This design was run with a modified .lib file in place of the original IHP SG13G2 PDK's. Gate delays, capacitances and power were changed (see the excerpt below), so these are not the results of the original IHP SG13G2. The PDK's .lef, .gds and wire RC files are unchanged.

<file path="src/rtl/spi_multichan_receiver.sv">
// Purpose: SPI slave receiver that turns MISO into NUM_CH channel words per frame (DATA_W data bits per SLOT_W-bit slot).
// Latency: a word appears on the outputs directly after the posedge that samples its last data bit.
// Backpressure: none. The outputs are strobes (ch_valid/frame_valid) and the consumer must take them in the cycle they are high.
//
// Ports:
//   reset        async active-low clear of all state and outputs
//   serial_clk   SPI clock, all sampling on posedge
//   chip_select  active-low select; high = idle, or abort when a frame is in progress
//   miso         serial data in
//   mosi         tied low (receive-only)
//   data_out     last complete frame, channel k at [k*DATA_W +: DATA_W]
//   ch_data      most recent channel word, tagged by ch_id and strobed by ch_valid
//   frame_valid  one-cycle pulse when data_out takes a new frame
//   frame_error  one-cycle pulse when chip_select rises in the middle of a frame
module spi_multichan_receiver #(
   parameter int DATA_W    = 16,
   parameter int SLOT_W    = 32,
   parameter int NUM_CH    = 2,
   parameter int MSB_FIRST = 1,
   localparam int CH_W     = (NUM_CH > 1) ? $clog2(NUM_CH) : 1
) (
   input  logic                     reset,
   input  logic                     serial_clk,
   input  logic                     chip_select,
   input  logic                     miso,
   output logic                     mosi,
   output logic [NUM_CH*DATA_W-1:0] data_out,
   output logic [DATA_W-1:0]        ch_data,
   output logic [CH_W-1:0]          ch_id,
   output logic                     ch_valid,
   output logic                     frame_valid,
   output logic                     frame_error
);

   localparam int BIT_W   = (SLOT_W > 1) ? $clog2(SLOT_W) : 1;
   localparam int SLOT_M1 = SLOT_W - 1;
   localparam int DATA_M1 = DATA_W - 1;
   localparam int CH_M1   = NUM_CH - 1;

   // Data-bit comparisons use one extra bit because DATA_W can equal SLOT_W.
   localparam logic [BIT_W:0]   DATA_LIM  = DATA_W[BIT_W:0];
   localparam logic [BIT_W:0]   DATA_LAST = DATA_M1[BIT_W:0];
   localparam logic [BIT_W-1:0] BIT_LAST  = SLOT_M1[BIT_W-1:0];
   localparam logic [CH_W-1:0]  CH_LAST   = CH_M1[CH_W-1:0];

   logic [BIT_W-1:0]         bit_cnt;
   logic [CH_W-1:0]          ch_cnt;
   logic [DATA_W-1:0]        sr;
   logic [DATA_W-1:0]        word;
   logic [NUM_CH*DATA_W-1:0] staging;
   logic [NUM_CH*DATA_W-1:0] frame_word;
   logic                     in_data;
   logic                     last_data;
   logic                     last_bit;
   logic                     last_ch;

   assign mosi = 1'b0;

   assign in_data   = ({1'b0, bit_cnt} < DATA_LIM);
   assign last_data = ({1'b0, bit_cnt} == DATA_LAST);
   assign last_bit  = (bit_cnt == BIT_LAST);
   assign last_ch   = (ch_cnt == CH_LAST);

   // Shift result that includes the miso bit sampled on this edge. The capture logic uses this
   // value directly, so the completed word is visible one edge earlier than it would be from sr.
   assign word = (MSB_FIRST != 0) ? {sr[DATA_W-2:0], miso} : {miso, sr[DATA_W-1:1]};

   // The final channel bypasses staging, so data_out takes the whole frame in one update.
   always_comb begin
      frame_word = staging;
      frame_word[(NUM_CH-1)*DATA_W +: DATA_W] = word;
   end

   always_ff @(posedge serial_clk or negedge reset) begin
      if (!reset) begin
         bit_cnt     <= '0;
         ch_cnt      <= '0;
         sr          <= '0;
         staging     <= '0;
         data_out    <= '0;
         ch_data     <= '0;
         ch_id       <= '0;
         ch_valid    <= 1'b0;
         frame_valid <= 1'b0;
         frame_error <= 1'b0;
      end else begin
         ch_valid    <= 1'b0;
         frame_valid <= 1'b0;
         frame_error <= 1'b0;
         if (chip_select) begin
            bit_cnt     <= '0;
            ch_cnt      <= '0;
            sr          <= '0;
            staging     <= '0;
            // Nonzero counters mean a frame was in progress. After the first CS-high edge the
            // counters are zero, so a long idle produces only one pulse.
            frame_error <= (bit_cnt != '0) || (ch_cnt != '0);
         end else begin
            if (in_data) begin
               sr <= word;
            end
            if (last_data) begin
               ch_data  <= word;
               ch_id    <= ch_cnt;
               ch_valid <= 1'b1;
               staging[ch_cnt*DATA_W +: DATA_W] <= word;
               if (last_ch) begin
                  data_out    <= frame_word;
                  frame_valid <= 1'b1;
               end
            end
            // When the last slot of a frame ends, both counters return to zero and the next
            // frame starts on the following edge.
            if (last_bit) begin
               bit_cnt <= '0;
               ch_cnt  <= last_ch ? '0 : ch_cnt + 1'b1;
            end else begin
               bit_cnt <= bit_cnt + 1'b1;
            end
         end
      end
   end

endmodule
</file>
<file path="config.mk">
export PLATFORM = ihp-sg13g2
export DESIGN_NAME = spi_multichan_receiver
export DESIGN_NICKNAME = d
export VERILOG_FILES = /design/src/rtl/spi_multichan_receiver.sv
export SDC_FILE = /design/constraint.sdc
export NUM_CORES = 1
export LEC_CHECK = 0
export ABC_AREA = 1
export BUFFER_PORTS_ARGS = -buffer_cell sg13g2_buf_1
export CAP_MARGIN = 40
export CORE_AREA = 25 25 160 163
export DETAILED_ROUTE_END_ITERATION = 8
export DIE_AREA = 0 0 185 188
export LIB_FILES = /design/modified/sg13g2_stdcell_typ_1p20V_25C.lib
export RECOVER_POWER = 25
export SYNTH_ARGS = -nofsm -noshare
export SYNTH_HDL_FRONTEND = slang
export SYNTH_SLANG_ARGS = --single-unit
</file>
<file path="constraint.sdc">
create_clock -name serial_clk -period 1.9 [get_ports serial_clk]
set_input_delay 0.475 -clock serial_clk [delete_from_list [all_inputs] [get_ports serial_clk]]
set_output_delay 0.475 -clock serial_clk [all_outputs]
set_load 0.05 [all_outputs]
</file>
<file path="ihp-sg13g2_excerpts/config.mk">
# From ihp-sg13g2/config.mk (excerpt)
# A value set with ?= is a default, which the design's own settings replace.
export DONT_USE_CELLS += \
sg13g2_lgcp_1 \
sg13g2_sighold \
sg13g2_slgcp_1 \
sg13g2_dfrbp_2
export IO_PLACER_V ?= Metal2
export IO_PLACER_H ?= Metal3
export CORE_MARGIN ?= 17.5
export PLACE_DENSITY ?= 0.65
export MIN_ROUTING_LAYER    ?= Metal2
export MAX_ROUTING_LAYER    ?= Metal5
</file>
<file path="ihp-sg13g2_excerpts/tech.lef">
# From ihp-sg13g2/lef/sg13g2_tech.lef (excerpt)
LAYER Metal1
  TYPE ROUTING ;
  DIRECTION HORIZONTAL ;
  PITCH 0.42 ;
  WIDTH 0.16 ;
END Metal1
LAYER Metal2
  TYPE ROUTING ;
  DIRECTION VERTICAL ;
  PITCH 0.48 ;
  WIDTH 0.20 ;
END Metal2
LAYER Metal3
  TYPE ROUTING ;
  DIRECTION HORIZONTAL ;
  PITCH 0.42 ;
  WIDTH 0.20 ;
END Metal3
LAYER Metal4
  TYPE ROUTING ;
  DIRECTION VERTICAL ;
  PITCH 0.48 ;
  WIDTH 0.20 ;
END Metal4
LAYER Metal5
  TYPE ROUTING ;
  DIRECTION HORIZONTAL ;
  PITCH 0.42 ;
  WIDTH 0.20 ;
END Metal5
# From ihp-sg13g2/lef/sg13g2_stdcell.lef (excerpt)
SITE CoreSite
  CLASS CORE ;
  SIZE 0.48 BY 3.78 ;
END CoreSite
</file>
<file path="ihp-sg13g2_excerpts/setRC.tcl">
# From ihp-sg13g2/setRC.tcl (excerpt)
# Resistance in kohm and capacitance in pF, per um of wire. Final timing uses extracted values instead.
set_layer_rc -layer Metal2 -resistance 2.53519E-03 -capacitance 1.69121E-04
set_layer_rc -layer Metal3 -resistance 1.54329E-03 -capacitance 1.82832E-04
set_layer_rc -layer Metal4 -resistance 6.31424E-04 -capacitance 1.66454E-04
set_layer_rc -layer Metal5 -resistance 6.84051E-04 -capacitance 8.57431E-05
set_wire_rc -signal -resistance 2.07259E-03 -capacitance 1.73072E-04
set_wire_rc -clock -resistance 2.48603E-03 -capacitance 1.44812E-04
</file>
<file path="ihp-sg13g2_excerpts/modified/cells.lib">
/* modified .lib: these are not the original PDK's values */
/* Excerpt of the modified library that the flow read. It holds, for a selection of cell families,
   the type with the most instances after synthesis. Some cells of the worst setup path after
   synthesis are included. Some of that path's arcs have their delay table, with only the index
   points near the path's slews and loads. The other tables are samples, cut to their first index
   points. Other cells, attributes and tables are omitted. */
/* /design/modified/sg13g2_stdcell_typ_1p20V_25C.lib (modified) */
library (sg13g2_stdcell_typ_1p20V_25C) {
  delay_model : table_lookup;
  capacitive_load_unit (1,pf);
  leakage_power_unit : "1pW";
  time_unit : "1ns";
  voltage_unit : "1V";
  nom_voltage : 1.2;
  power_lut_template (POWER_7x7ds1) {
    variable_1 : input_transition_time;
    variable_2 : total_output_net_capacitance;
  }
  lu_table_template (TIMING_DELAY_7x7ds1) {
    variable_1 : input_net_transition;
    variable_2 : total_output_net_capacitance;
  }
  power_lut_template (passive_POWER_7x1ds1) {
    variable_1 : input_transition_time;
  }
  cell (sg13g2_a21o_1) {
    area : 12.7008;
    cell_leakage_power : 278.601;
    pin (X) {
      direction : "output";
      function : "((A1*A2)+B1)";
      max_capacitance : 0.3;
      timing () {
        related_pin : "A1";
        timing_sense : positive_unate;
        timing_type : combinational;
        cell_rise (TIMING_DELAY_7x7ds1) {
          index_1 ("0.0186, 0.0966, 0.174");
          index_2 ("0.001, 0.0234, 0.039");
          values ( \
            "0.0597688, 0.11208, 0.14465", \
            "0.0863158, 0.13872, 0.171274", \
            "0.10513, 0.158364, 0.190944" \
          );
        }
      }
    }
    pin (A1) {
      direction : "input";
      capacitance : 0.00271758;
      rise_capacitance : 0.00270998;
      fall_capacitance : 0.00272519;
    }
    pin (A2) {
      direction : "input";
      capacitance : 0.00280734;
      rise_capacitance : 0.00285139;
      fall_capacitance : 0.00276328;
    }
    pin (B1) {
      direction : "input";
      capacitance : 0.00263163;
      rise_capacitance : 0.00269596;
      fall_capacitance : 0.00256731;
    }
  }
  cell (sg13g2_buf_1) {
    area : 7.2576;
    cell_leakage_power : 177.61;
    pin (X) {
      direction : "output";
      function : "A";
      max_capacitance : 0.3;
    }
    pin (A) {
      direction : "input";
      capacitance : 0.00226339;
      rise_capacitance : 0.00229273;
      fall_capacitance : 0.00223405;
    }
  }
  cell (sg13g2_buf_4) {
    area : 14.5152;
    pin (X) {
      direction : "output";
      function : "A";
      max_capacitance : 1.2;
      timing () {
        related_pin : "A";
        timing_sense : positive_unate;
        timing_type : combinational;
        cell_fall (TIMING_DELAY_7x7ds1) {
          index_1 ("0.0186, 0.0966");
          index_2 ("0.001, 0.0936, 0.156");
          values ( \
            "0.0649424, 0.131712, 0.168541", \
            "0.103839, 0.171657, 0.20865" \
          );
        }
      }
    }
    pin (A) {
      direction : "input";
      capacitance : 0.00370215;
      rise_capacitance : 0.0038592;
      fall_capacitance : 0.00354511;
    }
  }
  cell (sg13g2_dfrbpq_1) {
    area : 48.9888;
    cell_leakage_power : 556.462;
    pin (Q) {
      direction : "output";
      function : "IQ";
      max_capacitance : 0.3;
      timing () {
        related_pin : "CLK";
        timing_sense : non_unate;
        timing_type : rising_edge;
        cell_rise (TIMING_DELAY_7x7ds1) {
          index_1 ("0.0186, 0.0966, 0.174");
          index_2 ("0.001, 0.0234, 0.039");
          values ( \
            "0.106292, 0.150658, 0.180113", \
            "0.13184, 0.176597, 0.206131", \
            "0.149295, 0.19397, 0.223496" \
          );
        }
      }
    }
    pin (CLK) {
      direction : "input";
      capacitance : 0.0026312;
      rise_capacitance : 0.00282088;
      fall_capacitance : 0.00240989;
      internal_power () {
        rise_power (passive_POWER_7x1ds1) {
          index_1 ("0.0186, 0.0966, 0.174");
          values ( \
            "0.0185586, 0.0179096, 0.017954" \
          );
        }
      }
    }
    pin (D) {
      direction : "input";
      capacitance : 0.00134864;
      rise_capacitance : 0.00133905;
      fall_capacitance : 0.00135823;
    }
    pin (RESET_B) {
      direction : "input";
      capacitance : 0.00483233;
      rise_capacitance : 0.00484176;
      fall_capacitance : 0.00482446;
    }
    ff (IQ,IQN) {
      clear : "RESET_B'";
      clocked_on : "CLK";
      next_state : "D";
    }
  }
  cell (sg13g2_inv_1) {
    area : 5.4432;
    cell_leakage_power : 64.8933;
    pin (Y) {
      direction : "output";
      function : "!(A)";
      max_capacitance : 0.3;
      internal_power () {
        related_pin : "A";
        rise_power (POWER_7x7ds1) {
          index_1 ("0.0186, 0.0966, 0.174");
          index_2 ("0.001, 0.0234");
          values ( \
            "0.00154874, 0.00199158", \
            "0.00154828, 0.00174507", \
            "0.00173543, 0.00168825" \
          );
        }
      }
    }
    pin (A) {
      direction : "input";
      capacitance : 0.00272408;
      rise_capacitance : 0.00277324;
      fall_capacitance : 0.00267492;
    }
  }
  cell (sg13g2_inv_2) {
    area : 7.2576;
    pin (Y) {
      direction : "output";
      function : "!(A)";
      max_capacitance : 0.6;
      timing () {
        related_pin : "A";
        timing_sense : negative_unate;
        timing_type : combinational;
        cell_rise (TIMING_DELAY_7x7ds1) {
          index_1 ("0.0186, 0.0966, 0.174");
          index_2 ("0.001, 0.0468");
          values ( \
            "0.0121596, 0.0573254", \
            "0.0228912, 0.0861669", \
            "0.028102, 0.108871" \
          );
        }
      }
    }
    pin (A) {
      direction : "input";
      capacitance : 0.00539114;
      rise_capacitance : 0.00548758;
      fall_capacitance : 0.00529468;
    }
  }
  cell (sg13g2_nand2_1) {
    area : 7.2576;
    cell_leakage_power : 145.43;
    pin (Y) {
      direction : "output";
      function : "!(A*B)";
      max_capacitance : 0.3;
      timing () {
        related_pin : "A";
        timing_sense : negative_unate;
        timing_type : combinational;
        cell_rise (TIMING_DELAY_7x7ds1) {
          index_1 ("0.0186, 0.0966");
          index_2 ("0.001, 0.0234");
          values ( \
            "0.0131764, 0.050379", \
            "0.0253492, 0.0751175" \
          );
        }
      }
      internal_power () {
        related_pin : "B";
        rise_power (POWER_7x7ds1) {
          index_1 ("0.0186, 0.0966");
          index_2 ("0.001, 0.0234, 0.039");
          values ( \
            "0.00214833, 0.00231082, 0.00228364", \
            "0.00198032, 0.00216089, 0.00216662" \
          );
        }
      }
    }
    pin (A) {
      direction : "input";
      capacitance : 0.00303023;
      rise_capacitance : 0.00307402;
      fall_capacitance : 0.00298643;
    }
    pin (B) {
      direction : "input";
      capacitance : 0.00312703;
      rise_capacitance : 0.00325083;
      fall_capacitance : 0.00300321;
    }
  }
  cell (sg13g2_nand4_1) {
    area : 10.8864;
    pin (Y) {
      direction : "output";
      function : "!(A*B*C*D)";
      max_capacitance : 0.3;
      timing () {
        related_pin : "C";
        timing_sense : negative_unate;
        timing_type : combinational;
        cell_fall (TIMING_DELAY_7x7ds1) {
          index_1 ("0.0186, 0.0966, 0.174");
          index_2 ("0.001, 0.0234");
          values ( \
            "0.04593, 0.149126", \
            "0.0608072, 0.166519", \
            "0.0712025, 0.181639" \
          );
        }
      }
    }
    pin (A) {
      direction : "input";
      capacitance : 0.00301458;
      rise_capacitance : 0.00304759;
      fall_capacitance : 0.00298156;
    }
    pin (B) {
      direction : "input";
      capacitance : 0.00316086;
      rise_capacitance : 0.00326233;
      fall_capacitance : 0.00305937;
    }
    pin (C) {
      direction : "input";
      capacitance : 0.00318052;
      rise_capacitance : 0.00329534;
      fall_capacitance : 0.00306571;
    }
    pin (D) {
      direction : "input";
      capacitance : 0.00314931;
      rise_capacitance : 0.00327733;
      fall_capacitance : 0.00302129;
    }
  }
  cell (sg13g2_o21ai_1) {
    area : 9.072;
    cell_leakage_power : 164.632;
    pin (Y) {
      direction : "output";
      function : "!((A1+A2)*B1)";
      max_capacitance : 0.3;
      timing () {
        related_pin : "A1";
        timing_sense : negative_unate;
        timing_type : combinational;
        cell_rise (TIMING_DELAY_7x7ds1) {
          index_1 ("0.0186, 0.0966, 0.174");
          index_2 ("0.001, 0.0234");
          values ( \
            "0.0574837, 0.192319", \
            "0.0819995, 0.220188", \
            "0.0979402, 0.244038" \
          );
        }
      }
    }
    pin (A1) {
      direction : "input";
      capacitance : 0.00313554;
      rise_capacitance : 0.00322169;
      fall_capacitance : 0.0030494;
    }
    pin (A2) {
      direction : "input";
      capacitance : 0.00310676;
      rise_capacitance : 0.00328061;
      fall_capacitance : 0.0029329;
    }
    pin (B1) {
      direction : "input";
      capacitance : 0.00298496;
      rise_capacitance : 0.00306865;
      fall_capacitance : 0.00290127;
    }
  }
  cell (sg13g2_tielo) {
    area : 7.2576;
    cell_leakage_power : 129.58;
    pin (L_LO) {
      direction : "output";
      function : "0";
    }
  }
}
</file>
# results with the modified .lib
==> After elaboration in Yosys (flattened, before gate mapping) <==
Cells that the tools add are included.
W data, S select, Z words.
{ "word_totals": {"output_inout_bits": 53, "word_cells": 42, "ff_bits": 105} }
{ "op_classes": {"bitwise_logic": 1, "shifts": 2, "n_mux": 16, "n_reduce_logical": 7, "addsub": 3, "n_eq_ne": 2, "magnitude_cmp": 1} }
{ "ops": {"columns": ["cell", "count"], "rows": [
  ["$mux W32", 2],
  ["$neg A5 Y34", 1],
  ["$shift A16 B34 Y32 const A", 1],
  ["$shiftx A16 B34 Y32", 1],
  ["$bwmux W32", 1],
  ["$mux W15", 2],
  ["$mux W5", 2],
  ["$mux W1", 9],
  ["$reduce_bool A2 Y1", 3],
  ["$add A5 B1 Y5 const B", 1],
  ["$eq A5 B4 Y1 const B", 1],
  ["$eq A5 B5 Y1 const B", 1],
  ["$lt A5 B5 Y1 const B", 1],
  ["$reduce_bool A5 Y1", 1],
  ["$reduce_and A3 Y1", 1],
  ["$reduce_and A2 Y1", 1],
  ["$add A1 B1 Y1 const B", 1],
  ["$logic_or A1 B1 Y1", 1],
  ["$not A1 Y1", 1]
]} }

==> Logic depth before layout (Yosys ltp) <==
{ "logic_depth": {"word_depth": 5, "ltp_mapped": 9, "ltp_nobuf": 7} }

==> Least setup slack after synthesis <==
OpenSTA, ideal clock, no wires.
{ "synth_timing": {"path_type": "in2reg", "from": "input port chip_select", "to": "register data_out[10]", "arrival_ns": 0.859, "path_slack_ns": 0.962, "stages": 8, "n_path_buf": 2, "cell_sequence": "inv_2 -> nand2_2 -> inv_2 -> nand4_1 -> buf_4 -> buf_4 -> nand2_1 -> nand2_1"} }
{ "synth_between": {"elab_chain_cells": 2} }
{ "synth_rtl": {"columns": ["element", "line_no", "rtl"], "rows": [
  ["start, declared", "24", "input logic chip_select,"],
  ["$not A1 Y1 (no line)", null, null],
  ["$reduce_and A3 Y1 (no line)", null, null],
  ["end signal, assigned", "108", "data_out <= frame_word;"],
  ["end, declared", "27", "output logic [NUM_CH*DATA_W-1:0] data_out,"]
]} }
Every way passes these cells.
A chain may end at the register's enable or synchronous reset.

==> Worst setup path in the final report <==
{ "layout_timing": {"from": "register data_out[11]", "to": "output port data_out[11]"} }
No word-level cell between the ends.

==> Cells and area after synthesis, for the excerpt's cell types <==
{ "synth_cell_usage": {"columns": ["lib_cell", "count", "area_um2"], "rows": [
  ["nand2_1", 180, 1306.4],
  ["dfrbpq_1", 89, 4360.0],
  ["inv_1", 41, 223.2],
  ["nand4_1", 37, 402.8],
  ["o21ai_1", 13, 117.9],
  ["buf_1", 8, 58.1],
  ["buf_4", 6, 87.1],
  ["inv_2", 5, 36.3],
  ["a21o_1", 2, 25.4],
  ["tielo", 1, 7.3],
  ["other types (5)", 45, 475.4],
  ["total", 427, 7099.7]
]} }

==> Cell delays on the worst setup path before layout <==
OpenSTA, ideal clock, no wires.
{ "synth_launch": {"path_type": "in2reg", "port_arrival_ns": 0.4750} }
{ "synth_arcs": {"columns": ["lib_cell", "pins", "edge_in_out", "input_slew_ns", "output_load_pF", "arc_delay_ns", "out_arrival_ns"], "rows": [
  ["inv_2", "A -> Y", "fall -> rise", 0.0000, 0.0117, 0.0192, 0.4942],
  ["nand2_2", "A -> Y", "rise -> fall", 0.0189, 0.0112, 0.0292, 0.5234],
  ["inv_2", "A -> Y", "fall -> rise", 0.0263, 0.0291, 0.0421, 0.5654],
  ["nand4_1", "C -> Y", "rise -> fall", 0.0452, 0.0036, 0.0628, 0.6282],
  ["buf_4", "A -> X", "fall -> fall", 0.0459, 0.0226, 0.0942, 0.7224],
  ["buf_4", "A -> X", "fall -> fall", 0.0342, 0.0299, 0.0936, 0.8160],
  ["nand2_1", "A -> Y", "fall -> rise", 0.0393, 0.0032, 0.0205, 0.8365],
  ["nand2_1", "B -> Y", "rise -> fall", 0.0263, 0.0014, 0.0226, 0.8591]
]} }
{ "synth_path_end": {"arrival_ns": 0.8591, "t_required_ns": 1.8215, "path_slack_ns": 0.9624} }

# results with the modified .lib
==> impl_metrics.ini <==
[clock_tree]
holdBufCountCts = 0
post-cts-setup-buffers = 0
cts_made_buffers = 17
post_cts_resized = 0
htree_levels = 4
clock_latency_ps = 350
cts_buffer_depth = 2
tritoncts = built
clk_pin_slew_worst_paths_ps = 40
cts_sinks = 89
root_buffer = buf_4

[sta]
fin_crit_ps = 1174
drv_fanout = 1
drv_slew = 0
fin_skew_ps = 4.942
fin_tns_setup_ps = 0
grt_setup_unrepaired = no
fmax_mhz = 852.0
setup_slack_ps = 726.3
worstMarginPinSlew_ps = 389.4
setup_viol = 0
hold_viol = 0
min_period_over_period = 0.6178
relSlewSlack = 0.8447

[setup_path]
rr_startpoint = bit_cnt[4]$_DFF_PN0_
crit_path_end_kind = primary output
required_ps = 1420
cp-start-kind = register
critical_path_class = reg -> out
path_cells = buf_1
r2r_slack_ps = 840
r2r-end = data_out[28]$_DFFE_PN0P_
r2r_cells = 7
critPathSlowestCell = buf_1
critPathMaxFanout = 2
arrival_ps = 700
cpLargestDelayFamily = buffers and inverters
slowest_delay_ps = 220
path_buf_inv = 1

[synthesis]
synth_flop_cell = dfrbpq_1
syn-num-nets = 431
synth_most_common_cell = nand2_1
synth.area.top_cells = dfrbpq_1, nand2_1, nand4_1
synth_cells = 427
yosysTopAreaCell = dfrbpq_1
synth_common_cells = nand2_1, dfrbpq_1, inv_1
syn-cell-area_um2 = 7100
yosysSeqAreaShare = 0.6141
synth_top_area_frac = 0.6141
synth.avg_cell_area_um2 = 16.63
ys_types = 15
yosys_warnings = 1
ys_ff_latch = 89

[min_path]
holdPathStages = 2
hp-start = ch_id$_DFFE_PN0P_
hold_class = reg -> reg
hold_end = ch_id$_DFFE_PN0P_

[place]
gp_congestion = 0.4975
dp_slack_ps = 484.8
port_buffers = 55
hpwl_um = 10270

[floorplanning]
nWellTaps = 0
rows = 36
initial_core_util = 0.3882
num_io_pins = 57
dieArea_um2 = 34780
die_w_um = 185
core_um2 = 18290
die_h_um = 188

[grt]
grt_pass1_wl_um = 21120
use_metal3 = 0.08621
grt_start_max_net_pins = 17
grt_pass1_vias = 3154
grt_usage = 0.05369
antenna_found_initial = 0
top_usage_layer = Metal2
globalRoutemetal4Util = 0
gr-total-overflow = 0
use_metal2 = 0.1330

[pwr]
p_comb_frac = 0.014
power_density_nw_per_um2 = 740.4
p_seq_frac = 0.725
p_int_mw = 5.378
clkPwrFrac = 0.261
switching_share = 0.08752
power.switching_mw = 0.5159
p_leak_nw = 1429
ir_drop_v = 0.01206

[drt]
drt_iter0_markers = 152
wirelength_um = 13120
first_pass_iters = 4
post_drt_wl_per_cell_um = 24.75
viasPerCell = 5.617
vias = 2977
ant_nets = 0
drc_errors = 0

[outcome]
status = finished, violations left
violations = fanout limit

[finish]
fillers = 1121
insertedDiodeCount = 0
area_growth_pct = 12.14
seq_area_um2 = 4360
final_nets = 529
multi_input_area_um2 = 2148
layout-drive-gt1-share = 0.03585

[job]
cap_violations = 0
==> placed cells by master (no fill, tap or decap), drive strengths merged <==
master,Yosys,routed
o21ai,13,13
a21o,2,2
tielo,1,1
nand2,184,184
inv,47,54
nand3,29,29
dfrbpq,89,89
nand4,37,37
buf,25,121
==> worst reg2reg max path, delay by kind of cell, from the launching register on <==
kind,cells,stage delay [ps]
buffers and inverters,3,380
DFF,1,160
and+or+nand+nor,4,450
==> kinds of logic (layout without fill, tap and decap cells) <==
kind of cell | after synthesis | in the layout | share of synthesized area
AND/OR/NAND/NOR | 250 | 250 | 0.2839
other | 1 | 1 | 0.001022
flip-flops | 89 | 89 | 0.6141
buffers and inverters | 72 | 175 | 0.08076
AO/OA/AOI/OAI | 15 | 15 | 0.02019
==> state kept, by name, summed over array words and instances (netlist names) <==
| signal | flops |
|---|---|
| ch_id | 1 |
| staging | 16 |
| ch_cnt | 1 |
| ch_data | 16 |
| bit_cnt | 5 |
| frame_valid | 1 |
| frame_error | 1 |
| data_out | 32 |
| sr | 15 |
| ch_valid | 1 |
==> power groups by stage <==
stage	clock, mW	sequential (mW)	combinational (mW)
2_1_floorplan	0	4.33	0.0376
4_1_cts	1.57	4.27	0.0825
3_5_place_dp	0	4.32	0.0820
3_3_place_gp	0	4.32	0.0804
5_1_grt	1.63	4.27	0.0903
6_report	1.54	4.28	0.0799
==> worst max path at each step <==
stage	startpoint	endpoint	slack (ps)	cells past startpoint
3_3_place_gp	chip_select	data_out[26]$_DFFE_PN0P_	490	8
2_1_floorplan	chip_select	data_out[10]$_DFFE_PN0P_	960	8
5_1_grt	data_out[11]$_DFFE_PN0P_	data_out[11]	660	1
4_1_cts	data_out[25]$_DFFE_PN0P_	data_out[25]	690	1
3_5_place_dp	chip_select	data_out[23]$_DFFE_PN0P_	480	8
6_report	data_out[11]$_DFFE_PN0P_	data_out[11]	730	1
==> cell type report <==
class / instances / share of cell area
inverter: 47 / 0.03282
timing repair buffer: 104 / 0.09480
sequential: 89 / 0.5476
multi-input combinational: 265 / 0.2698
clock inverter: 7 / 0.004786
tie: 1 / 0.0009116
clock buffer: 17 / 0.04923
==> through the flow <==
step                hold WS [ps]  cells  total power, mW    util  area (um2)
finish                     180.2    530            5.895  0.4353        7962
global route               190.5    530            5.996  0.4353        7962
CTS                        182.9    530            5.924  0.4365        7983
detailed placement         176.2    506            4.406  0.4130        7553
global placement           174.1    506            4.404  0.4130        7553
floorplan                  168.3    427            4.366       -        7100
==> metal layers <==
layer | routed length (um) | vias to the layer above | share of wire
Metal1 | - | 1640 | -
Metal3 | 5908 | 24 | 0.45
Metal2 | 7118 | 1313 | 0.54
Metal4 | 89 | 0 | 0.0068
Metal5 | 0 | - | 0
Power figures use the tool's default switching activity.
